<file path="src/rtl/seven_seg_scanner_pkg.sv">
// Shared definitions for the seven-segment scanner: segment vector type,
// segment bit positions and the hex glyph table (active-high, bit0 = a).
package seven_seg_pkg;

   typedef logic [6:0] seg_t;

   localparam int SEG_A = 0;
   localparam int SEG_B = 1;
   localparam int SEG_C = 2;
   localparam int SEG_D = 3;
   localparam int SEG_E = 4;
   localparam int SEG_F = 5;
   localparam int SEG_G = 6;

   localparam seg_t SEG_TABLE [16] = '{
      7'h3F, 7'h06, 7'h5B, 7'h4F, 7'h66, 7'h6D, 7'h7D, 7'h07,
      7'h7F, 7'h6F, 7'h77, 7'h7C, 7'h39, 7'h5E, 7'h79, 7'h71
   };

   function automatic seg_t seg_decode(input logic [3:0] nibble);
      return SEG_TABLE[nibble];
   endfunction

endpackage

</file>
<file path="src/rtl/hex_to_7seg.sv">
// Combinational hex nibble to active-high seven-segment pattern.
module hex_to_7seg
   import seven_seg_pkg::*;
(
   input  logic [3:0] nibble,
   output logic [6:0] pattern
);

   seg_t glyph;

   assign glyph = seg_decode(nibble);

   // Place each glyph segment on its board bit position.
   assign pattern = {glyph[SEG_G], glyph[SEG_F], glyph[SEG_E], glyph[SEG_D],
                     glyph[SEG_C], glyph[SEG_B], glyph[SEG_A]};

endmodule

</file>
<file path="src/rtl/seven_seg_scanner.sv">
// Multiplexed seven-segment bank driver with blanking, 16-level PWM,
// leading-zero suppression and frame-synchronous shadow updates.
module seven_seg_scanner
   import seven_seg_pkg::*;
#(
   parameter int NUM_DIGITS     = 3,
   parameter int SCAN_DIV       = 131072,
   parameter int BLANK_CYCLES   = 256,
   parameter bit CA_ACTIVE_LOW  = 1'b1,
   parameter bit SEG_ACTIVE_LOW = 1'b1
) (
   input  logic                    clk,
   input  logic                    reset,
   input  logic [4*NUM_DIGITS-1:0] value,
   input  logic [NUM_DIGITS-1:0]   dp,
   input  logic [NUM_DIGITS-1:0]   digit_en,
   input  logic                    lz_suppress,
   input  logic [3:0]              brightness,
   input  logic                    update,
   output logic [NUM_DIGITS-1:0]   ca,
   output logic [6:0]              seg,
   output logic                    seg_dp,
   output logic                    frame_tick
);

   localparam int ON_LEN = (SCAN_DIV - BLANK_CYCLES) / 16;
   localparam int CW     = $clog2(SCAN_DIV + 1);
   localparam int IW     = (NUM_DIGITS > 1) ? $clog2(NUM_DIGITS) : 1;

   localparam logic [CW-1:0]         CNT_LAST  = CW'(SCAN_DIV - 1);
   localparam logic [CW-1:0]         BLANK_END = CW'(BLANK_CYCLES);
   localparam logic [IW-1:0]         IDX_LAST  = IW'(NUM_DIGITS - 1);
   localparam logic [NUM_DIGITS-1:0] CA_OFF    = {NUM_DIGITS{CA_ACTIVE_LOW}};
   localparam logic [6:0]            SEG_OFF   = {7{SEG_ACTIVE_LOW}};

   if ((SCAN_DIV - BLANK_CYCLES) % 16 != 0 || BLANK_CYCLES >= SCAN_DIV) begin : g_bad_timing
      $error("seven_seg_scanner: SCAN_DIV-BLANK_CYCLES must be positive and divisible by 16");
   end
   if (NUM_DIGITS < 1 || NUM_DIGITS > 8) begin : g_bad_digits
      $error("seven_seg_scanner: NUM_DIGITS must be 1..8");
   end

   logic [CW-1:0]           cnt;
   logic [IW-1:0]           idx;
   logic [4*NUM_DIGITS-1:0] sh_value;
   logic [NUM_DIGITS-1:0]   sh_dp;
   logic [NUM_DIGITS-1:0]   sh_en;
   logic                    pending;

   logic [CW-1:0]         on_end;
   logic                  in_window;
   logic [3:0]            nibble;
   logic                  dp_sel;
   logic                  en_sel;
   logic                  zero_above;
   logic                  suppressed;
   logic [NUM_DIGITS-1:0] onehot;
   logic                  lit;
   logic [6:0]            pattern;

   assign on_end    = CW'(BLANK_CYCLES + (int'(brightness) + 1) * ON_LEN);
   assign in_window = (cnt >= BLANK_END) && (cnt < on_end);

   // Walk from the most significant digit down so zero_above means
   // "this digit and every digit to its left hold zero".
   always_comb begin
      nibble     = '0;
      dp_sel     = 1'b0;
      en_sel     = 1'b0;
      onehot     = '0;
      suppressed = 1'b0;
      zero_above = 1'b1;
      for (int i = NUM_DIGITS - 1; i >= 0; i--) begin
         zero_above = zero_above && (sh_value[4*i +: 4] == 4'd0);
         if (idx == IW'(i)) begin
            nibble     = sh_value[4*i +: 4];
            dp_sel     = sh_dp[i];
            en_sel     = sh_en[i];
            onehot[i]  = 1'b1;
            suppressed = zero_above && (i != 0);
         end
      end
   end

   assign lit = in_window && en_sel && !(lz_suppress && suppressed);

   hex_to_7seg u_dec (
      .nibble  (nibble),
      .pattern (pattern)
   );

   always_ff @(posedge clk) begin
      if (reset) begin
         cnt        <= '0;
         idx        <= '0;
         sh_value   <= '0;
         sh_dp      <= '0;
         sh_en      <= '0;
         pending    <= 1'b0;
         ca         <= CA_OFF;
         seg        <= SEG_OFF;
         seg_dp     <= SEG_ACTIVE_LOW;
         frame_tick <= 1'b0;
      end else begin
         if (cnt == CNT_LAST) begin
            cnt <= '0;
            idx <= (idx == IDX_LAST) ? '0 : idx + 1'b1;
         end else begin
            cnt <= cnt + 1'b1;
         end
         frame_tick <= (cnt == CNT_LAST) && (idx == IDX_LAST);

         // Shadow capture only on the frame-start cycle, which sits in the blank interval.
         if (frame_tick && (pending || update)) begin
            sh_value <= value;
            sh_dp    <= dp;
            sh_en    <= digit_en;
            pending  <= 1'b0;
         end else if (update) begin
            pending  <= 1'b1;
         end

         ca     <= lit ? (onehot ^ CA_OFF) : CA_OFF;
         seg    <= lit ? (pattern ^ SEG_OFF) : SEG_OFF;
         seg_dp <= (lit && dp_sel) ^ SEG_ACTIVE_LOW;
      end
   end

endmodule

</file>
<file path="config.mk">
export PLATFORM = ihp-sg13g2
export DESIGN_NAME = seven_seg_scanner
export DESIGN_NICKNAME = d
export VERILOG_FILES = /design/src/rtl/seven_seg_scanner_pkg.sv /design/src/rtl/hex_to_7seg.sv /design/src/rtl/seven_seg_scanner.sv
export SDC_FILE = /design/constraint.sdc
export NUM_CORES = 1
export LEC_CHECK = 0
export BUFFER_PORTS_ARGS = -buffer_cell sg13g2_buf_2
export CORE_ASPECT_RATIO = 2
export CORE_UTILIZATION = 45
export DETAILED_ROUTE_END_ITERATION = 12
export HOLD_SLACK_MARGIN = 0.06
export PLACE_DENSITY = 0.7
export SLEW_MARGIN = 20
export SYNTH_ARGS = -nofsm -noshare
export SYNTH_HDL_FRONTEND = slang
export SYNTH_SLANG_ARGS = --single-unit
export TNS_END_PERCENT = 20
</file>
<file path="constraint.sdc">
create_clock -name clk -period 3.5 [get_ports clk]
set_clock_uncertainty 0.05 [all_clocks]
set_input_delay 0.35 -clock clk [delete_from_list [all_inputs] [get_ports clk]]
set_output_delay 0.35 -clock clk [all_outputs]
set_load 0.01 [all_outputs]
</file>
==> impl_metrics.tcl, run 1 <==
set metrics [dict create \
    drv_fanout 0 \
    routed_wl_um 7982 \
    cts_sinks 51 \
    cts_buffer_depth 2 \
    core_area_sq_um 10480 \
    num_io_pins 38 \
    drtAntennaViolNets 0 \
    pwr_density_cell_nw_per_um2 197.9 \
    grt_pass1_vias 2153 \
    synth-seq-cells 51 \
    postSynthAreaPerCell_sq_um 16.23 \
    synth_cell_type_count 33 \
    dp_hpwl_um 6384 \
    num_vias 2129 \
    placed_area_sq_um 5543 \
    antenna_found_initial 0 \
    worst-slew-pin-transition_ps 368.1 \
    netlist_area_sq_um 4854 \
    cts.clk_slew.worst_paths_ps 30 \
    nFillCells 616 \
    dr_wl_metal3_um 2668 \
    fin_nets 425 \
    numPortBuffers 37 \
    hold_class "flop to flop" \
    yosysSeqAreaShare_pct 51.48 \
    total_leakage_power_nw 313.0 \
    area_growth_pct 19.14 \
    worstPathRequired_ps 3500 \
    cts_max_level 3 \
    critical_path_class "flop to flop" \
    clock_latency_ps 180 \
    design_area_sq_um 5782 \
    n_antenna_cell 0 \
    arrival_ps 1680 \
    wl_metal4_um 164 \
    rows 38 \
    drtIter0Drc 92 \
    drive_above_1_share_pct 12.69 \
    viasPerCell 5.296 \
    grt_use_total_pct 5.992 \
    cts_setup_buffers 0 \
    dieWidth_um 108.4 \
    path_cells "and3_2 -> nand4_1 -> nor3_2 -> and4_2 -> or2_2 -> buf_1 -> nor2_1" \
    slew_violations 0 \
    outcome "finished clean" \
    grt_overflow 0 \
    cts_root_buffer "buf_8" \
    cts_resized 0 \
    ys_warn_count 1 \
    setup_viol 0 \
    drc 0 \
    synth_cells 299 \
    period_needed_ps 1682 \
    die_area_sq_um 19720 \
    post-route-period-util_pct 48.05 \
    cts_hold_buf 0 \
    grt_pass1_wl_um 13080 \
    crit_path_end_kind "flop" \
    slew_headroom_pct 85.32 \
    grt_max_degree 9 \
    start_util_pct 46.31 \
    path_max_fanout 8 \
    hold_viol_final 0 \
    drt_pass1_iterations 4 \
    gp_congestion 0.4807 \
    ir_worst_vdd_mv 2.551 \
    timing.setup.tns_ps 0 \
    wl_metal2_um 5149 \
    rsz0062_at_grt "no" \
    cts_buffers 9 \
    cts_tree "built" \
    slowest_delay_ps 270 \
    start_kind "flop" \
    wl_per_cell_um 19.86 \
    fp.dieH_um 181.9 \
    timing.fmax_mhz 594.6 \
    crit_slowest_cell "nand4_1" \
    cap_violations 0 \
    n_tap_cell 0 \
]
## logic make-up (layout without fill, tap and decap cells)
family | count (synthesis) | count (layout) | synth area share (%)
buf+inv | 25 | 78 | 3.963
simple gates | 142 | 142 | 25.05
xor+xnor | 19 | 19 | 5.683
compound gates | 53 | 53 | 10.69
flops | 51 | 51 | 51.48
other cells | 1 | 51 | 0.1495
mux | 8 | 8 | 2.991
## layer usage
metal,vias up,track usage [%],share of wire (%)
Metal3,27,6.913,33
Metal5,-,0,0
Metal2,892,18.74,65
Metal4,0,0,2.1
Metal1,1210,-,-
## sequential cells by signal, indices dropped and copies added, names as in the netlist
register,flops
cnt,18
sh_dp,3
seg_dp,1
ca,3
pending,1
sh_en,3
idx,2
seg,7
frame_tick,1
sh_value,12
## final cells by class
| type | count | area, sq um | share of cell area (%) |
|---|---|---|---|
| clock inverters | 5 | 27.22 | 0.4707 |
| repair buffers | 57 | 480.8 | 8.315 |
| inverters | 7 | 38.10 | 0.6589 |
| flip-flops and latches | 51 | 2498 | 43.21 |
| multi-input cells | 222 | 2156 | 37.28 |
| clock buffers | 9 | 212.3 | 3.671 |
| tie cells | 51 | 370.1 | 6.401 |
## synthesized netlist by cell type
cell type	instances	area (sq um)
a221oi_1	3	43.55
nand3b_1	4	50.80
nand3_1	10	90.72
nor3_1	1	9.072
inv_1	7	38.10
a21oi_1	30	272.2
a21o_1	2	25.40
and3_2	1	12.70
and2_1	2	18.14
nor4_1	6	65.32
nor2b_1	4	36.29
xnor2_1	10	145.2
and4_2	1	16.33
and3_1	2	25.40
or2_1	4	36.29
or4_1	1	14.52
nand2b_1	9	81.65
dfrbpq_1	51	2498
buf_1	13	94.35
tiehi	1	7.258
buf_2	4	36.29
nor2b_2	1	12.70
o21ai_1	10	90.72
a22oi_1	8	86.79
and4_1	1	14.52
nor3_2	1	16.33
nand2_1	51	370.1
buf_8	1	23.59
xor2_1	9	130.6
or2_2	1	10.89
nand4_1	8	87.09
nor2_1	34	246.8
mux2_1	8	145.2
## report_power, final
| group | total (mW) | switching [mW] | internal [mW] |
|---|---|---|---|
| Sequential | 0.776 | 0.00174 | 0.774 |
| Clock | 0.334 | 0.140 | 0.193 |
| Combinational | 0.0342 | 0.0202 | 0.0139 |
| Total | 1.14 | 0.162 | 0.982 |
## final timing paths
kind                            slack (ps)  cells past startpoint                     to                  start
worst max-delay path                  1820                      7     cnt[10]$_SDFF_PP0_      cnt[0]$_SDFF_PP0_
worst min-delay path                   250                      2  sh_dp[2]$_SDFFE_PP0P_  sh_dp[2]$_SDFFE_PP0P_
worst max register to register        1820                      7     cnt[10]$_SDFF_PP0_      cnt[0]$_SDFF_PP0_
worst min register to register         250                      2  sh_dp[2]$_SDFFE_PP0P_  sh_dp[2]$_SDFFE_PP0P_
## critical path, delay by kind of cell (launching register included)
kind | cells | cell delay [ps]
DFF | 1 | 210
and+or+nand+nor | 6 | 1140
buffers and inverters | 1 | 150
## cells in the final DEF (no fill, tap or decap), types with 2 or more instances in the layout
cell type   n
nand2_1    51
dfrbpq_1   51
tiehi      51
buf_2      37
nor2_1     34
a21oi_1    30
buf_1      20
inv_1      12
o21ai_1    10
nand3_1    10
xnor2_1    10
nand2b_1    9
xor2_1      9
buf_8       9
mux2_1      8
a22oi_1     8
nand4_1     8
nor4_1      6
nor2b_1     4
or2_1       4
nand3b_1    4
a221oi_1    3
a21o_1      2
and2_1      2
and3_1      2
## stage by stage
stage	util, %	setup WS (ps)	hold slack [ps]	instances	power (mW)
6_report	55.18	1818	250.7	402	1.144
5_1_grt	55.18	1631	274.7	402	1.178
4_1_cts	55.18	1794	254.1	402	1.152
3_5_place_dp	52.89	1678	245.8	388	0.8163
3_3_place_gp	52.89	1784	236.4	388	0.8158
2_1_floorplan	-	2073	215.3	349	0.8038
Note: power is estimated with default switching activity, not from simulation.
==> inputs of run 2 (changes only) <==
==> constraint.sdc (replaced) <==
create_clock -name clk -period 1.6 [get_ports clk]
set_clock_uncertainty 0.05 [all_clocks]
set_input_delay 0.16 -clock clk [delete_from_list [all_inputs] [get_ports clk]]
set_output_delay 0.16 -clock clk [all_outputs]
set_load 0.01 [all_outputs]
==> run 2 against run 1 <==
Effect of this change: wire length up 1.8%; total power increased by 120%; design area grew 1.3%; core utilization up 0.69 points; die area did not move; first-iteration DRC count up 36%; clock power is 120% higher; fmax grew 17%; critical path depth unchanged; critical endpoint is now cnt[2]$_SDFF_PP0_; largest cell class unchanged.
==> impl_metrics.tcl, run 2 (synthesis results as in run 1) <==
set metrics [dict create \
    ir_worst_vdd_mv 2.732 \
    period_needed_ps 1435 \
    grt_use_metal4_pct 0.1462 \
    worstPathRequired_ps 1610 \
    pwr_density_cell_nw_per_um2 427.2 \
    path_cells "and3_2 -> nand4_1 -> nor3_2 -> and4_2 -> or2_2 -> buf_2 -> nor2_1" \
    use_metal2_pct 18.88 \
    slew_headroom_pct 84.56 \
    wl_per_cell_um 19.82 \
    drt_pass1_iterations 5 \
    path_max_fanout 8 \
    final_cell_mix "nand2_1 (51), dfrbpq_1 (51), tiehi (51), buf_2 (40), nor2_1 (34)" \
    num_io_pins 38 \
    drive_above_1_share_pct 13.17 \
    timing.setup.tns_ps 0 \
    outcome "finished clean" \
    min_from "value[1]" \
    num_vias 2211 \
    critical_path_class "flop to flop" \
    top_register "cnt" \
    cp_top_family "simple AND/OR/NAND/NOR gates" \
    grt_pass1_wl_um 12970 \
    cp_num_buf_inv 1 \
    grt_overflow 0 \
    grt_use_total_pct 5.966 \
    setup_viol 0 \
    r2r_cells 7 \
    largest_reg_flops 18 \
    cap_violations 0 \
    grt_max_degree 9 \
    start_kind "flop" \
    numPortBuffers 37 \
    start_util_pct 46.31 \
    hold_depth 3 \
    timing.fmax_mhz 696.7 \
    grt_use_metal3_pct 6.608 \
    crit_slowest_cell "and4_2" \
    rsz0062_at_grt "no" \
    dieWidth_um 108.4 \
    cts_buffers 9 \
    drv_fanout 0 \
    hold_class "primary input to flop" \
    total_leakage_power_nw 302.9 \
    r2r_end "cnt[2]$_SDFF_PP0_" \
    drtIter0Drc 125 \
    r2r-start "cnt[0]$_SDFF_PP0_" \
    core_area_sq_um 10480 \
    slowest_delay_ps 260 \
    dp_hpwl_um 6502 \
    gp_congestion 0.4794 \
    n_tap_cell 0 \
    cts.clk_slew.worst_paths_ps 30 \
    r2r_setup_slack_ps 160 \
    largestRegisters "cnt x18, sh_value x12, seg x7" \
    fin_nets 433 \
    viasPerCell 5.393 \
    cts_buffer_depth 2 \
    worst-slew-pin-transition_ps 387.1 \
    rows 38 \
    min_to "sh_value[1]$_SDFFE_PP0P_" \
    arrival_ps 1440 \
    area_growth_pct 20.64 \
    slew_violations 0 \
    seq_area_sq_um 2498 \
    antenna_found_initial 0 \
    cts_root_buffer "buf_8" \
    clock_latency_ps 170 \
    routed_wl_um 8126 \
    post-route-period-util_pct 89.71 \
    cts_max_level 3 \
    crit_path_end_kind "flop" \
    cts_resized 0 \
    n_antenna_cell 0 \
    cts_sinks 51 \
    p_total_mw 2.501 \
    busiest_layer "Metal2" \
    cts_tree "built" \
    grt_pass1_vias 2116 \
    die_area_sq_um 19720 \
    multi_input_area_sq_um 2156 \
    fp.dieH_um 181.9 \
    drtAntennaViolNets 0 \
    drc 0 \
    hold_viol_final 0 \
    nFillCells 638 \
]
run 2: cell count changes in the layout (fill, tap and decap cells not counted):
| cell | change |
|---|---|
| buf_1 | +4 |
| dlygate4sd3_1 | +1 |
| buf_2 | +3 |
run 2: tightest hold or removal path, delay by kind of cell:
kind                   cells  cell delay, ps
and+or+nand+nor            1              30
AOI/OAI and AO/OA          1              50
buffers and inverters      1              60
run 2: worst max path at each step:
stage / from / end / cells after the start
after detailed placement: cnt[9]$_SDFF_PP0_ / seg_dp$_SDFF_PP1_ / 8
after CTS: cnt[9]$_SDFF_PP0_ / seg_dp$_SDFF_PP1_ / 8
after global routing: cnt[9]$_SDFF_PP0_ / ca[2]$_SDFF_PP1_ / 8
final: cnt[0]$_SDFF_PP0_ / cnt[2]$_SDFF_PP0_ / 7
after global placement: cnt[9]$_SDFF_PP0_ / seg_dp$_SDFF_PP1_ / 8
after floorplan: cnt[0]$_SDFF_PP0_ / cnt[9]$_SDFF_PP0_ / 7
run 2: metrics by stage:
step                setup slack [ps]  cells  util [%]  hold WS [ps]  cell area (sq um)
finish                         164.6    410     55.87         102.4               5855
global route                   2.395    410     55.87         89.38               5855
CTS                            120.7    407     55.56         65.56               5822
detailed placement             130.5    393     53.27         239.4               5583
global placement               140.7    393     53.27         228.4               5583
floorplan                      240.0    349         -         215.3               5216
run 2: per-layer routing:
layer,up-vias,wire length [um]
Metal2,933,5157
Metal1,1233,-
Metal3,45,2680
Metal5,-,0
Metal4,0,288
run 2: power by group:
group | internal, mW | switching [mW]
registers | 1.69 | 0.00365
logic | 0.0323 | 0.0451
clock network | 0.423 | 0.303
run 2: timing repair:
item | 4_1_cts | 5_1_grt
hold buffers | 0 | 1
setup buffers | 0 | 2
endpoints found under the hold margin | 0 | 1
endpoints found under the setup margin | 0 | 6
run 2: area by class of cell:
class	instances	area share, %
clock buffers	9	3.626
clock inverters	5	0.4648
inverters	7	0.6508
multi-input cells	222	36.81
flip-flops and latches	51	42.67
tie cells	51	6.322
repair buffers	65	9.452
